`config.mk`:
```
export PLATFORM = asap7
export DESIGN_NAME = reg_file8
export DESIGN_NICKNAME = d
export VERILOG_FILES = /design/src/rtl/reg_file8_pkg.sv /design/src/rtl/reg_file8_dmux8.sv /design/src/rtl/reg_file8.sv
export SDC_FILE = /design/constraint.sdc
export NUM_CORES = 1
export LEC_CHECK = 0
export ABC_AREA = 1
export BUFFER_PORTS_ARGS = -buffer_cell BUFx3_ASAP7_75t_R
export CAP_MARGIN = 30
export CORE_MARGIN = 1
export CORE_UTILIZATION = 40
export CORNER = BC
export DETAILED_ROUTE_END_ITERATION = 6
export SYNTH_ARGS = -nofsm -noshare
export SYNTH_HDL_FRONTEND = slang
export SYNTH_SLANG_ARGS = --single-unit
```
`constraint.sdc`:
```
# times in ps, capacitances in fF
create_clock -name clk -period 500 [get_ports clk]
set_input_delay 25 -clock clk [delete_from_list [all_inputs] [get_ports clk]]
set_output_delay 25 -clock clk [all_outputs]
set_load 1 [all_outputs]
```
`src/rtl/reg_file8_pkg.sv`:
```
// Shared constants and FSM encoding for the 8-entry register file.
package reg_file8_pkg;
  localparam int REG_COUNT = 8;
  localparam int ADDR_W    = 3;

  typedef enum logic {
    IDLE  = 1'b0,
    CLEAR = 1'b1
  } state_e;
endpackage

```
`src/rtl/reg_file8_dmux8.sv`:
```
// 1-to-8 demultiplexer: routes i_in to the selected output, all others 0.
module dmux8
  import reg_file8_pkg::*;
#(
  parameter int BUS_WIDTH = 1
) (
  input  logic [BUS_WIDTH-1:0]                i_in,
  input  logic [ADDR_W-1:0]                   i_sel,
  output logic [REG_COUNT-1:0][BUS_WIDTH-1:0] o_out
);

  always_comb begin
    // NOTE: full default before the selective assignment keeps this purely combinational (no latch).
    o_out        = '0;
    o_out[i_sel] = i_in;
  end

endmodule

```
`src/rtl/reg_file8.sv`:
```
// 8 x BUS_WIDTH register file: one write port, two registered read ports with
// write-first bypass, and a sequential clear FSM that zeroes one entry per cycle.
module reg_file8
  import reg_file8_pkg::*;
#(
  parameter int BUS_WIDTH = 16
) (
  input  logic                 clk,
  input  logic                 rst,
  input  logic                 wr_valid,
  output logic                 wr_ready,
  input  logic [ADDR_W-1:0]    wr_addr,
  input  logic [BUS_WIDTH-1:0] wr_data,
  input  logic [ADDR_W-1:0]    rd_addr_a,
  output logic [BUS_WIDTH-1:0] rd_data_a,
  input  logic [ADDR_W-1:0]    rd_addr_b,
  output logic [BUS_WIDTH-1:0] rd_data_b,
  input  logic                 clr_req,
  output logic                 busy
);

  state_e                 r_state;
  logic [ADDR_W-1:0]      r_ptr;
  logic [BUS_WIDTH-1:0]   r_regs [REG_COUNT];
  logic [BUS_WIDTH-1:0]   r_rd_data_a;
  logic [BUS_WIDTH-1:0]   r_rd_data_b;

  logic                        w_clearing;
  logic                        w_wr_fire;
  logic                        w_wr_strobe;
  logic [ADDR_W-1:0]           w_wr_addr;
  logic [BUS_WIDTH-1:0]        w_wr_data;
  logic [REG_COUNT-1:0][0:0]   w_we;

  assign w_clearing  = (r_state == CLEAR);
  assign wr_ready    = (r_state == IDLE) & ~rst;
  assign busy        = w_clearing;
  assign w_wr_fire   = wr_valid & wr_ready;

  // The clear sequence owns the single write path while it runs.
  assign w_wr_strobe = w_clearing | w_wr_fire;
  assign w_wr_addr   = w_clearing ? r_ptr : wr_addr;
  assign w_wr_data   = w_clearing ? '0 : wr_data;

  dmux8 #(
    .BUS_WIDTH (1)
  ) u_we_dec (
    .i_in  (w_wr_strobe),
    .i_sel (w_wr_addr),
    .o_out (w_we)
  );

  // NOTE: sequential state uses non-blocking assignments so every flop samples pre-edge values.
  always_ff @(posedge clk or posedge rst) begin
    if (rst) begin
      r_state <= IDLE;
      r_ptr   <= '0;
    end else begin
      case (r_state)
        IDLE: begin
          if (clr_req) begin
            r_state <= CLEAR;
            r_ptr   <= '0;
          end
        end
        CLEAR: begin
          if (r_ptr == ADDR_W'(REG_COUNT - 1)) begin
            r_state <= IDLE;
            r_ptr   <= '0;
          end else begin
            r_ptr <= r_ptr + 1'b1;
          end
        end
        default: begin
          r_state <= IDLE;
          r_ptr   <= '0;
        end
      endcase
    end
  end

  // NOTE: storage is reset because zeroed contents after reset are visible, specified behaviour.
  always_ff @(posedge clk or posedge rst) begin
    if (rst) begin
      for (int i = 0; i < REG_COUNT; i++) r_regs[i] <= '0;
    end else begin
      for (int i = 0; i < REG_COUNT; i++) begin
        if (w_we[i][0]) r_regs[i] <= w_wr_data;
      end
    end
  end

  always_ff @(posedge clk or posedge rst) begin
    if (rst) begin
      r_rd_data_a <= '0;
      r_rd_data_b <= '0;
    end else begin
      r_rd_data_a <= (w_wr_strobe && (w_wr_addr == rd_addr_a)) ? w_wr_data : r_regs[rd_addr_a];
      r_rd_data_b <= (w_wr_strobe && (w_wr_addr == rd_addr_b)) ? w_wr_data : r_regs[rd_addr_b];
    end
  end

  assign rd_data_a = r_rd_data_a;
  assign rd_data_b = r_rd_data_b;

endmodule

```
== Word level (Yosys, flattened, before mapping) ==
Index checks and enable logic that the tools add are counted.

* Reductions and logical operators: 3
* Multiplexer cells: 18
* Equality and inequality tests: 4
* $lt $le $gt $ge: 4
* Bitwise logic cells: 8
* $add $sub $neg: 1

{| class="wikitable"
|+ Operators by type and width
! operator !! count
|-
| 2-to-1 mux 16 bit || 7
|-
| binary-select mux 16 bit (select 3 bit) || 2
|-
| 2-to-1 mux 3 bit || 3
|-
| bitwise AND 8 bit || 1
|-
| greater-or-equal comparator 4 bit, second input constant || 2
|-
| inverter 3 -> 4 bit || 2
|-
| == test 3 bit || 2
|-
| one-hot mux 3 bit (2 select lines) || 1
|-
| < comparator 3 x 4 -> 1 bit, second input constant || 1
|-
| adder 3 x 1 -> 3 bit, second input constant || 1
|-
| demux 1 bit (select 3 bit) || 1
|-
| == test 3 bit, second input constant || 1
|-
| greater-or-equal comparator 3 x 1 -> 1 bit, second input constant || 1
|-
| logical AND 1 bit || 3
|-
| 2-to-1 mux 1 bit || 3
|-
| bitwise AND 1 bit || 2
|-
| != test 2 bit, second input constant || 1
|-
| inverter 1 bit || 2
|-
| one-hot mux 1 bit (2 select lines) || 1
|-
| bitwise OR 1 bit || 1
|}

* Flip-flop bits (word level): 164
* Input bits: 29
* Logic and storage cells: 50
* Output and inout bits: 34

== Longest topological paths before layout ==
Gate-level depths: netlist of the first run.

* Depth after elaboration: 6
* Gate-level depth with buffers: 10
* Gate-level depth less buffers: 8

== Hierarchy ==
A second synthesis of the first run with hierarchy kept.

* Cells, all modules: 1327
* Area, all modules: 169.609 sq um

{| class="wikitable"
|+ By module, submodules not included
! module !! cells each !! area each (sq um) !! sequential area each (sq um) !! instances
|-
| reg_file8 || 1310 || 167.932 || 62.169 || 1
|-
| dmux8 || 17 || 1.677 || 0.000 || 1
|}

== Worst setup path before layout of the first run ==
Ideal clock, no wire load.

* Path type: input to register
* From: input rst
* To: register r_regs[112] (netlist name)
* Buffers on the path: 1
* Data required time: 484.7 ps
* Path slack: -43.5 ps
* Arrival time: 528.3 ps
* Library setup time: 15.3 ps
* Stages: 7
* Path through: INVx1 > AOI21x1 > AO21x2 > NOR2x2 > BUFx12f > NAND2x2 > OAI21x1

* Cells in the longest elaborated chain, start to end: 5

{| class="wikitable"
|+ Ends and longest elaborated chain
! what !! RTL line !! text
|-
| start: declaration || reg_file8.sv:9 || <nowiki>input logic rst,</nowiki>
|-
| inverter 1 bit || reg_file8.sv:36 || <nowiki>assign wr_ready = (r_state == IDLE) & ~rst;</nowiki>
|-
| bitwise AND 1 bit || reg_file8.sv:36 ||
|-
| bitwise AND 1 bit || reg_file8.sv:38 || <nowiki>assign w_wr_fire = wr_valid & wr_ready;</nowiki>
|-
| bitwise OR 1 bit || reg_file8.sv:41 || <nowiki>assign w_wr_strobe = w_clearing | w_wr_fire;</nowiki>
|-
| bitwise AND 8 bit (no source line) || - ||
|-
| end signal: indexed assignment || reg_file8.sv:88 || <nowiki>if (w_we[i][0]) r_regs[i] <= w_wr_data;</nowiki>
|-
| end: declaration || reg_file8.sv:24 || <nowiki>logic [BUS_WIDTH-1:0] r_regs [REG_COUNT];</nowiki>
|}

Every way passes these cells.
A chain may end at the register's enable or synchronous reset.

== Final worst setup path of the first run ==
* From: register r_state (netlist: busy)
* To: register r_regs[94] (netlist name)

* Cells in the longest elaborated chain, start to end: 6
* Elaborated cells on any way between the ends: 12

{| class="wikitable"
|+ Ends and longest elaborated chain
! what !! RTL line !! text
|-
| start: declaration || reg_file8.sv:22 || <nowiki>state_e r_state;</nowiki>
|-
| start signal: assignment || reg_file8.sv:56 || <nowiki>r_state <= IDLE;</nowiki>
|-
| start signal: assignment || reg_file8.sv:62 || <nowiki>r_state <= CLEAR;</nowiki>
|-
| start signal: assignment || reg_file8.sv:68 || <nowiki>r_state <= IDLE;</nowiki>
|-
| 2-to-1 mux 3 bit || reg_file8.sv:42 || <nowiki>assign w_wr_addr = w_clearing ? r_ptr : wr_addr;</nowiki>
|-
| < comparator 3 x 4 -> 1 bit (implied by the code) or greater-or-equal comparator 3 x 1 -> 1 bit (tied branches) || reg_file8_dmux8.sv:15 || <nowiki>o_out[i_sel] = i_in;</nowiki>
|-
| logical AND 1 bit (implied by the code) || reg_file8_dmux8.sv:15 ||
|-
| 2-to-1 mux 1 bit (implied by the code) || reg_file8_dmux8.sv:15 ||
|-
| demux 1 bit (select 3 bit) || reg_file8_dmux8.sv:15 ||
|-
| bitwise AND 8 bit (no source line) || - ||
|}

Several ways; a longest one is shown, not always the timed one.

==> run_results.csv, run 1 <==
group,metric,value,unit
outcome,status,"finished, final reports clean",
die,core_area,436,um2
placed_design,gp_congestion,0.557,
timing,period_needed,326,ps
placed_design,dp_hpwl,2630,um
critical_path,crit_path_frequent_cell,"NAND2x2",
critical_path,r2r_cells,9,
layout,layout-drive-gt1-share,17.2,%
critical_path,crit_fanout,32,
yosys,synth_area_leader_cell,"DFFASRHQNx1",
timing,tightest_slew,197,ps
yosys,syn_inst,1320,
route,drt-initial-drc-count,189,
route,wl_per_cell,2.46,um
route,vias,11700,
die,ioPinCount,63,
timing,fin_setup_tns,0,ps
global_route,grtUsagem4,1.45,%
critical_path,critPathCaptureType,"flip-flop",
global_route,m2_usage,22.4,%
yosys,synth.cell_area,176,um2
yosys,synthTopCellsByArea,"DFFASRHQNx1 (35%), OAI21x1 (19%), NAND2x1 (15%)",
placed_design,placed_cell_area,183,um2
timing,finalMaxSlewViolations,0,
timing,skew,4.51,ps
yosys,yosys_register_bits,164,
clock_network,htreeDepth,4,
route,firstDrtPassIters,2,
layout,fill_cells,2259,
global_route,grt_pass1_vias,10400,
die,fp.dieH,23.0,um
clock_network,clkLatencyLatePin,66,ps
yosys,ys_warn_count,1,
timing,rsz0062_at_grt,"no",
global_route,overflow,0,
critical_path,r2r-start,"busy$_DFF_PP0_",
timing,max_clock_freq,3070,MHz
clock_network,cts.sinks,164,
timing,setup_violations,0,
timing,final_hold_viol_count,0,
die,die_w,23.0,um
layout,fin_area,189,um2
critical_path,endpoint,"r_regs[94]$_DFFE_PP0P_",
global_route,grt_max_degree,98,
layout,antenna_cells_inserted,0,
critical_path,worst-path-stages,9,
clock_network,cts_buffers,17,
layout,nNetsFinal,1511,
route,drc,0,
global_route,track_usage,9.40,%
placed_design,io_buffer_count,62,
power,power_density,13800,nW/um2
route,ant_nets,0,
clock_network,cts_buffer_depth,2,
yosys,ys_types,29,
yosys,synth_common_cells,"NAND2x1 (296), OAI21x1 (290), DFFASRHQNx1 (164)",
flow_run,max_cap_viol_count,0,
clock_network,cts_tree,"built",
critical_path,r2r_slack,174,ps
critical_path,critPathSlowestCell,"DFFASRHQNx1",
timing,whs,3.86,ps
critical_path,path_buf_inv,3,
yosys,yosysMostFrequentCell,"NAND2x1",
critical_path,critPathLaunchType,"flip-flop",
timing,relSlewSlack,38.5,%
yosys,postSynth.asyncResetShare,100,%
die,start_util,40.4,%
critical_path,cpLargestDelayFamily,"simple AND/OR/NAND/NOR gates",
die,rows,77,
critical_path,worstPathRequired,555,ps
clock_network,cts-root-buf,"BUFx4",
power,design_power_total,2600,uW
layout,post-route-util,43.4,%
yosys,syn_avg_cell_area,0.133,um2
critical_path,crit_chain,"BUFx3 > INVx11 > NAND2x2 > NAND2x2 > INVx4 > NAND2x2 > NOR2x2 > NAND2x1 > OAI21x1",
yosys,synth-main-ff-cell,"DFFASRHQNx1",
route,avgViaCountPerCell,7.10,
power,p_leak,0.0960,uW
critical_path,cp-startpoint,"busy$_DFF_PP0_",
global_route,grt_pass1_wl,6110,um
global_route,use_m3,20.1,%
yosys,yosysTopAreaCellShare,35.3,%
die,die_area,528,um2
critical_path,arrival,381,ps
global_route,grt_busiest_layer,"M2",
critical_path,r2r-end,"r_regs[94]$_DFFE_PP0P_",
clock_network,clk_pin_slew,13,ps
layout,area_delta_synth_final,7.30,%
power,ir_drop,0.00423,V
route,drt_wl_total,4060,um
hold_path,min_path_type,"input port to flip-flop",
clock_network,postCtsSetupBuffers,0,
yosys,synth-seq-area-share,35.3,%
timing,finalCritPeriodShare,65.2,%
critical_path,cpPeakStageDelay,76,ps
critical_path,worstSetupPathType,"flip-flop to flip-flop",
## worst min path at each step
| stage | startpoint | endpoint | slack (ps) | cells past startpoint |
|---|---|---|---|---|
| after global routing | rd_addr_b[2] | rd_data_b[9]$_DFF_PP0_ | 3 | 5 |
| after floorplan | clr_req | busy$_DFF_PP0_ | 27 | 1 |
| final | rd_addr_b[2] | rd_data_b[9]$_DFF_PP0_ | 4 | 5 |
| after detailed placement | r_regs[112]$_DFFE_PP0P_ | r_regs[112]$_DFFE_PP0P_ | 38 | 1 |
| after CTS | clr_req | r_ptr[0]$_DFFE_PP0P_ | 3 | 5 |
| after global placement | r_regs[68]$_DFFE_PP0P_ | r_regs[68]$_DFFE_PP0P_ | 38 | 1 |
## metrics by stage
step,instances,setup WS [ps]
global placement,1607,177
floorplan,1483,150
finish,1647,174
global route,1647,164
CTS,1646,180
detailed placement,1611,187
## layer usage
metal / up-vias / wire length, um
M5: 0 / 65
M2: 6802 / 1620
M7: - / 0
M1: 4291 / -
M6: 0 / 0
M3: 532 / 2120
M4: 75 / 259
## flip-flops by register name (all words and copies together) (netlist names)
register and cells:
r_ptr 3, rd_data_a 16, busy 1, rd_data_b 16, r_regs 128
## tightest hold or removal path: cells and delay by family
family | cells | cell delay [ps]
AO/OA/AOI/OAI | 2 | 15
buffers and inverters | 1 | 23
AND/OR/NAND/NOR | 2 | 11
## logic make-up after synthesis
group           Yosys count  share of synthesized area (%)
buf+inv                 248                           10.4
other cells               1                         0.0248
compound gates          374                           24.8
flops                   164                           35.3
simple gates            533                           29.5
## layout make-up
| type | count | area [um2] | share of cell area, % |
|---|---|---|---|
| well taps | 154 | 4.49 | 2.38 |
| clock buffers | 24 | 4.62 | 2.45 |
| flip-flops and latches | 164 | 62.2 | 32.9 |
| inverters | 147 | 6.88 | 3.64 |
| repair buffers | 81 | 7.52 | 3.98 |
| multi-input cells | 907 | 95.6 | 50.6 |
| clock inverters | 6 | 0.496 | 0.262 |
| tie cells | 164 | 7.17 | 3.80 |
## cell usage in the layout, fill, tap and decap left out
master,n
NAND2x1,296
OAI21x1,290
DFFASRHQNx1,164
TIEHIx1,164
INVx1,135
AND2x2,80
AOI21x1,76
NOR2x1,72
BUFx3,68
NAND2x2,39
NAND3x1,32
BUFx10,18
NOR2x2,12
BUFx2,8
INVx2,6
INVx3,5
BUFx6f,5
BUFx12,4
INVx4,3
INVx5,3
AO21x2,2
AO22x1,2
AO21x1,2
OAI22x1,2
AND2x4,1
INVx11,1
OR3x1,1
BUFx4,1
BUFx8,1
## power by group
part	internal (uW)	switching [uW]	leakage (uW)
combinational	425	874	0.0738
clock	263	197	0.00472
sequential	686	158	0.0175
## repair_timing
| action | 4_1_cts | 5_1_grt |
|---|---|---|
| hold endpoints to repair | 51 | 5 |
| hold buffers | 5 | 1 |
| gates resized for setup | 0 | 0 |
Power figures use the tool's default switching activity.
==> run 2: changes to the inputs <==
==> constraint.sdc (replaced) <==
# times in ps, capacitances in fF
create_clock -name clk -period 290 [get_ports clk]
set_input_delay 14.5 -clock clk [delete_from_list [all_inputs] [get_ports clk]]
set_output_delay 14.5 -clock clk [all_outputs]
set_load 1 [all_outputs]
==> run 2 against run 1 <==
- worst hold slack better by 0.36 ps
- utilization rose by 1.3 points
- sequential power is 72% higher
- final area rose by 3.0%
- non-clock buffer count increased by 60
- sequential share of layout area shrank 0.95 points
- largest power group unchanged
- highest routed layer unchanged
==> run_results.csv, run 2 (same netlist as run 1, synthesis figures left out) <==
group,metric,value,unit
die,die_area,528,um2
power,switchingPower,2130,uW
timing,fin_setup_tns,0,ps
clock_network,cts_buffers,17,
clock_network,cts.sinks,164,
placed_design,gp_congestion,0.583,
timing,finalMaxSlewViolations,0,
placed_design,io_buffer_count,62,
timing,setup_violations,0,
timing,tightest_slew,262,ps
layout,post-route-util,44.7,%
timing,finalCritPeriodShare,89.0,%
route,top_layer,"M5",
critical_path,worstPathRequired,340,ps
global_route,grt_pass1_vias,10700,
layout,largest_register_ff_count,128,
outcome,status,"finished, final reports clean",
critical_path,critPathLaunchType,"flip-flop",
power,comb_power_share,50.5,%
die,die_w,23.0,um
clock_network,clkLatencyLatePin,71,ps
layout,nNetsFinal,1571,
route,route.m3.wl,1980,um
layout,area_delta_synth_final,10.5,%
route,wl_per_cell,2.32,um
power,p_seq_share,31.8,%
global_route,grt_max_degree,100,
die,core_area,436,um2
layout,antenna_cells_inserted,0,
clock_network,clk_pin_slew,13,ps
global_route,overflow,0,
hold_path,min_path_type,"input port to flip-flop",
timing,final_hold_viol_count,0,
power,ir_drop,0.00864,V
timing,relSlewSlack,18.1,%
die,ioPinCount,63,
die,start_util,40.4,%
die,fp.dieH,23.0,um
route,wl_m2,1620,um
global_route,track_usage,9.35,%
clock_network,cts_tree,"built",
route,ant_nets,0,
route,drc,0,
power,clockPowerShare,17.7,%
timing,skew,10.4,ps
critical_path,arrival,308,ps
clock_network,post_cts_resized,0,
route,wl_m4,276,um
power,design_power_total,4550,uW
layout,layout-drive-gt1-share,20.5,%
power,power_density,23400,nW/um2
power,p_leak,0.101,uW
power,p_int,2410,uW
route,drt_wl_total,3960,um
critical_path,crit_fanout,26,
clock_network,cts-root-buf,"BUFx4",
route,drt-initial-drc-count,136,
route,vias,11800,
timing,rsz0062_at_grt,"no",
global_route,grt_pass1_wl,6080,um
layout,final_cell_mix,"NAND2x1 (296), OAI21x1 (290), DFFASRHQNx1 (164), TIEHIx1 (164), INVx1 (135)",
critical_path,worstSetupPathType,"flip-flop to flip-flop",
timing,max_clock_freq,3870,MHz
flow_run,max_cap_viol_count,0,
critical_path,critPathCaptureType,"flip-flop",
timing,period_needed,258,ps
clock_network,postCtsSetupBuffers,0,
route,firstDrtPassIters,4,
layout,top_register,"r_regs",
clock_network,htreeDepth,4,
die,rows,77,
timing,fin_ws,31.9,ps
placed_design,dp_slack,47.4,ps
power,sw_frac_of_total,47.0,%
placed_design,dp_hpwl,2720,um
route,avgViaCountPerCell,6.89,
clock_network,cts_buffer_depth,2,
layout,mostFrequentLayoutCell,"NAND2x1",
## run 2: changes by cell type in the layout (fill, tap and decap cells not counted), sizes merged
cell and delta:
BUF +59, INV +3
## run 2: timing repair
action / CTS / global route
endpoints found under the setup margin: 0 / 0
endpoints found under the hold margin: 249 / 18
hold buffers: 29 / 11
## run 2: final timing paths
| check | start | endpoint | slack (ps) | depth (start not counted) |
|---|---|---|---|---|
| setup / recovery | busy$_DFF_PP0_ | r_regs[69]$_DFFE_PP0P_ | 32 | 9 |
| hold / removal | wr_data[4] | r_regs[52]$_DFFE_PP0P_ | 4 | 5 |
| setup reg to reg | busy$_DFF_PP0_ | r_regs[69]$_DFFE_PP0P_ | 32 | 9 |
| hold reg to reg | r_regs[9]$_DFFE_PP0P_ | r_regs[9]$_DFFE_PP0P_ | 38 | 1 |
| max in group asynchronous | rst | r_regs[87]$_DFFE_PP0P_ | 153 | 9 |
| min in group asynchronous | rst | rd_data_b[4]$_DFF_PP0_ | 10 | 7 |
## run 2: layout make-up
cell class	instances	area [um2]
tie cells	164	7.17
fillers	2339	241
clock inverters	9	0.773
multi-input cells	907	95.6
inverters	147	6.88
well taps	154	4.49
repair buffers	141	13.0
clock buffers	23	4.49
flip-flops and latches	164	62.2
## run 2: critical path, cell delays in order, from the launching register on
cell	delay, ps
DFFASRHQNx1	44
BUFx3	31
INVx11	13
AOI21x1	15
AO21x2	31
BUFx2	21
NOR2x2	16
BUFx6f	28
NAND2x1	13
OAI21x1	7
## run 2: metrics by stage
stage / hold WS (ps) / area (um2) / instances
3_5_place_dp: 30.3 / 186 / 1636
4_1_cts: 0.880 / 194 / 1697
2_1_floorplan: 16.8 / 183 / 1483
6_report: 4.22 / 195 / 1709
5_1_grt: 0.262 / 195 / 1709
3_3_place_gp: 30.5 / 186 / 1635
## run 2: layer usage
metal,global-route usage [%],vias to the layer above
M6,0,0
M1,-,4413
M3,18.9,477
M2,22.6,6803
M4,2.01,75
M5,2.08,0
M7,0,-
## run 2: power by group through the flow
stage                     combinational, uW  clock [uW]  sequential, uW
after global routing                   2410         846            1470
after floorplan                        2120           0            1420
after detailed placement               2270           0            1470
after global placement                 2240           0            1470
after CTS                              2290         816            1450
final                                  2290         804            1450
==> run 3: changes to the inputs <==
--- a/config.mk
+++ b/config.mk
@@ -11,6 +11,7 @@
 export CORE_MARGIN = 1
 export CORE_UTILIZATION = 40
 export CORNER = BC
+export CTS_BUF_LIST = BUFx8_ASAP7_75t_R
 export DETAILED_ROUTE_END_ITERATION = 6
 export SYNTH_ARGS = -nofsm -noshare
 export SYNTH_HDL_FRONTEND = slang
==> run 3 against run 2 <==
- critical path depth shrank 1
- die area unchanged
- sequential power about the same
- combinational power about the same
- global-route usage about the same
- utilization decreased by 0.79 points
- largest power group unchanged
==> run_results.csv, run 3 (same netlist as run 1, synthesis figures left out) <==
group,metric,value,unit
clock_network,postCtsSetupBuffers,0,
layout,mostFrequentLayoutCell,"NAND2x1",
clock_network,cts-root-buf,"BUFx8",
layout,largest_register_ff_count,128,
timing,setup_violations,0,
layout,layout-drive-gt1-share,18.7,%
power,p_seq_share,33.0,%
route,wl_m2,1630,um
clock_network,cts_buffer_depth,2,
layout,fin_area,191,um2
critical_path,worstSetupPathType,"flip-flop to flip-flop",
global_route,overflow,0,
route,drt_wl_total,3940,um
layout,antenna_cells_inserted,0,
clock_network,clk_pin_slew,14,ps
layout,top_register,"r_regs",
route,wl_m4,264,um
power,comb_power_share,51.9,%
critical_path,r2r_slack,44,ps
placed_design,dp_hpwl,2720,um
clock_network,post_cts_resized,0,
critical_path,r2r-end,"r_regs[49]$_DFFE_PP0P_",
timing,relSlewSlack,18.4,%
power,sw_frac_of_total,48.3,%
clock_network,hold_buffers,4,
clock_network,cts.sinks,164,
route,avgViaCountPerCell,6.93,
layout,area_delta_synth_final,8.54,%
die,ioPinCount,63,
global_route,grt_pass1_wl,6040,um
global_route,track_usage,9.31,%
timing,tightest_slew,261,ps
die,die_w,23.0,um
layout,final_cell_mix,"NAND2x1 (296), OAI21x1 (290), DFFASRHQNx1 (164), TIEHIx1 (164), INVx1 (136)",
timing,max_clock_freq,4060,MHz
power,power_density,22900,nW/um2
timing,whs,2.76,ps
power,clockPowerShare,15.1,%
power,switchingPower,2120,uW
clock_network,cts_tree,"built",
hold_path,min_from,"rd_addr_b[2]",
timing,final_hold_viol_count,0,
flow_run,max_cap_viol_count,0,
global_route,grt_pass1_vias,10600,
die,start_util,40.4,%
critical_path,worstPathRequired,326,ps
critical_path,critPathCaptureType,"flip-flop",
die,rows,77,
timing,finalMaxSlewViolations,0,
route,drc,0,
timing,finalCritPeriodShare,85.0,%
critical_path,endpoint,"r_regs[49]$_DFFE_PP0P_",
clock_network,clkLatencyLatePin,55,ps
route,route.m3.wl,1970,um
timing,rsz0062_at_grt,"no",
placed_design,io_buffer_count,62,
route,wl_per_cell,2.35,um
route,vias,11600,
placed_design,gp_congestion,0.583,
global_route,grt_max_degree,100,
clock_network,htreeDepth,4,
route,firstDrtPassIters,4,
route,drt-initial-drc-count,146,
layout,nNetsFinal,1537,
critical_path,r2r_cells,8,
outcome,status,"finished, final reports clean",
die,die_area,528,um2
die,core_area,436,um2
critical_path,cp-startpoint,"busy$_DFF_PP0_",
timing,period_needed,246,ps
die,fp.dieH,23.0,um
power,p_int,2260,uW
power,p_leak,0.0979,uW
critical_path,r2r-start,"busy$_DFF_PP0_",
power,ir_drop,0.00933,V
timing,skew,7.66,ps
critical_path,critPathLaunchType,"flip-flop",
timing,fin_setup_tns,0,ps
clock_network,cts_buffers,17,
route,ant_nets,0,
placed_design,placed_cell_area,186,um2
critical_path,arrival,282,ps
critical_path,crit_fanout,12,
hold_path,min_path_type,"input port to flip-flop",
## run 3: worst max-delay path: stages, from the launching register on
cell and delay, ps:
DFFASRHQNx1 44, BUFx3 30, INVx11 13, AOI21x1 16, AO21x2 33, NOR2x2 32
BUFx6f 26, NAND2x1 11, OAI21x1 7
## run 3: final cells by class
| class | instances | area [um2] |
|---|---|---|
| Tap cell | 154 | 4.49 |
| Clock inverter | 13 | 0.991 |
| Inverter | 147 | 6.88 |
| Fill cell | 2345 | 244 |
| Sequential cell | 164 | 62.2 |
| Clock buffer | 19 | 3.32 |
| Timing Repair Buffer | 107 | 10.5 |
| Tie cell | 164 | 7.17 |
| Multi-Input combinational cell | 907 | 95.6 |
## run 3: through the flow
stage | instances | utilization, % | worst slack, ps | total power (uW)
final | 1675 | 43.9 | 43.6 | 4380
after global routing | 1675 | 43.9 | 37.9 | 4550
after CTS | 1672 | 43.8 | 42.3 | 4390
after detailed placement | 1636 | 42.7 | 47.4 | 3730
after global placement | 1635 | 42.7 | 50.0 | 3710
after floorplan | 1483 | - | 15.0 | 3550
## run 3: how the worst min path moves through the flow
stage / end / slack [ps] / depth (start not counted)
after floorplan: busy$_DFF_PP0_ / 17 / 1
after global placement: busy$_DFF_PP0_ / 30 / 2
after detailed placement: busy$_DFF_PP0_ / 30 / 2
after CTS: rd_data_a[4]$_DFF_PP0_ / 4 / 5
after global routing: rd_data_b[4]$_DFF_PP0_ / 1 / 5
final: rd_data_b[4]$_DFF_PP0_ / 3 / 5
## run 3: per-layer routing
layer  share of wire (%)  GRT usage (%)  vias to the layer above
M4                   6.7           2.01                       76
M1                     -              -                     4345
M6                     0              0                        0
M3                    50           18.7                      444
M7                     0              0                        -
M2                    41           22.6                     6749
M5                   2.0           2.12                        0
## run 3: power by group through the flow
stage / Clock (uW) / Combinational, uW / Sequential, uW
floorplan: 0 / 2120 / 1420
global placement: 0 / 2240 / 1470
detailed placement: 0 / 2270 / 1470
CTS: 670 / 2270 / 1450
global route: 697 / 2380 / 1470
finish: 659 / 2270 / 1450
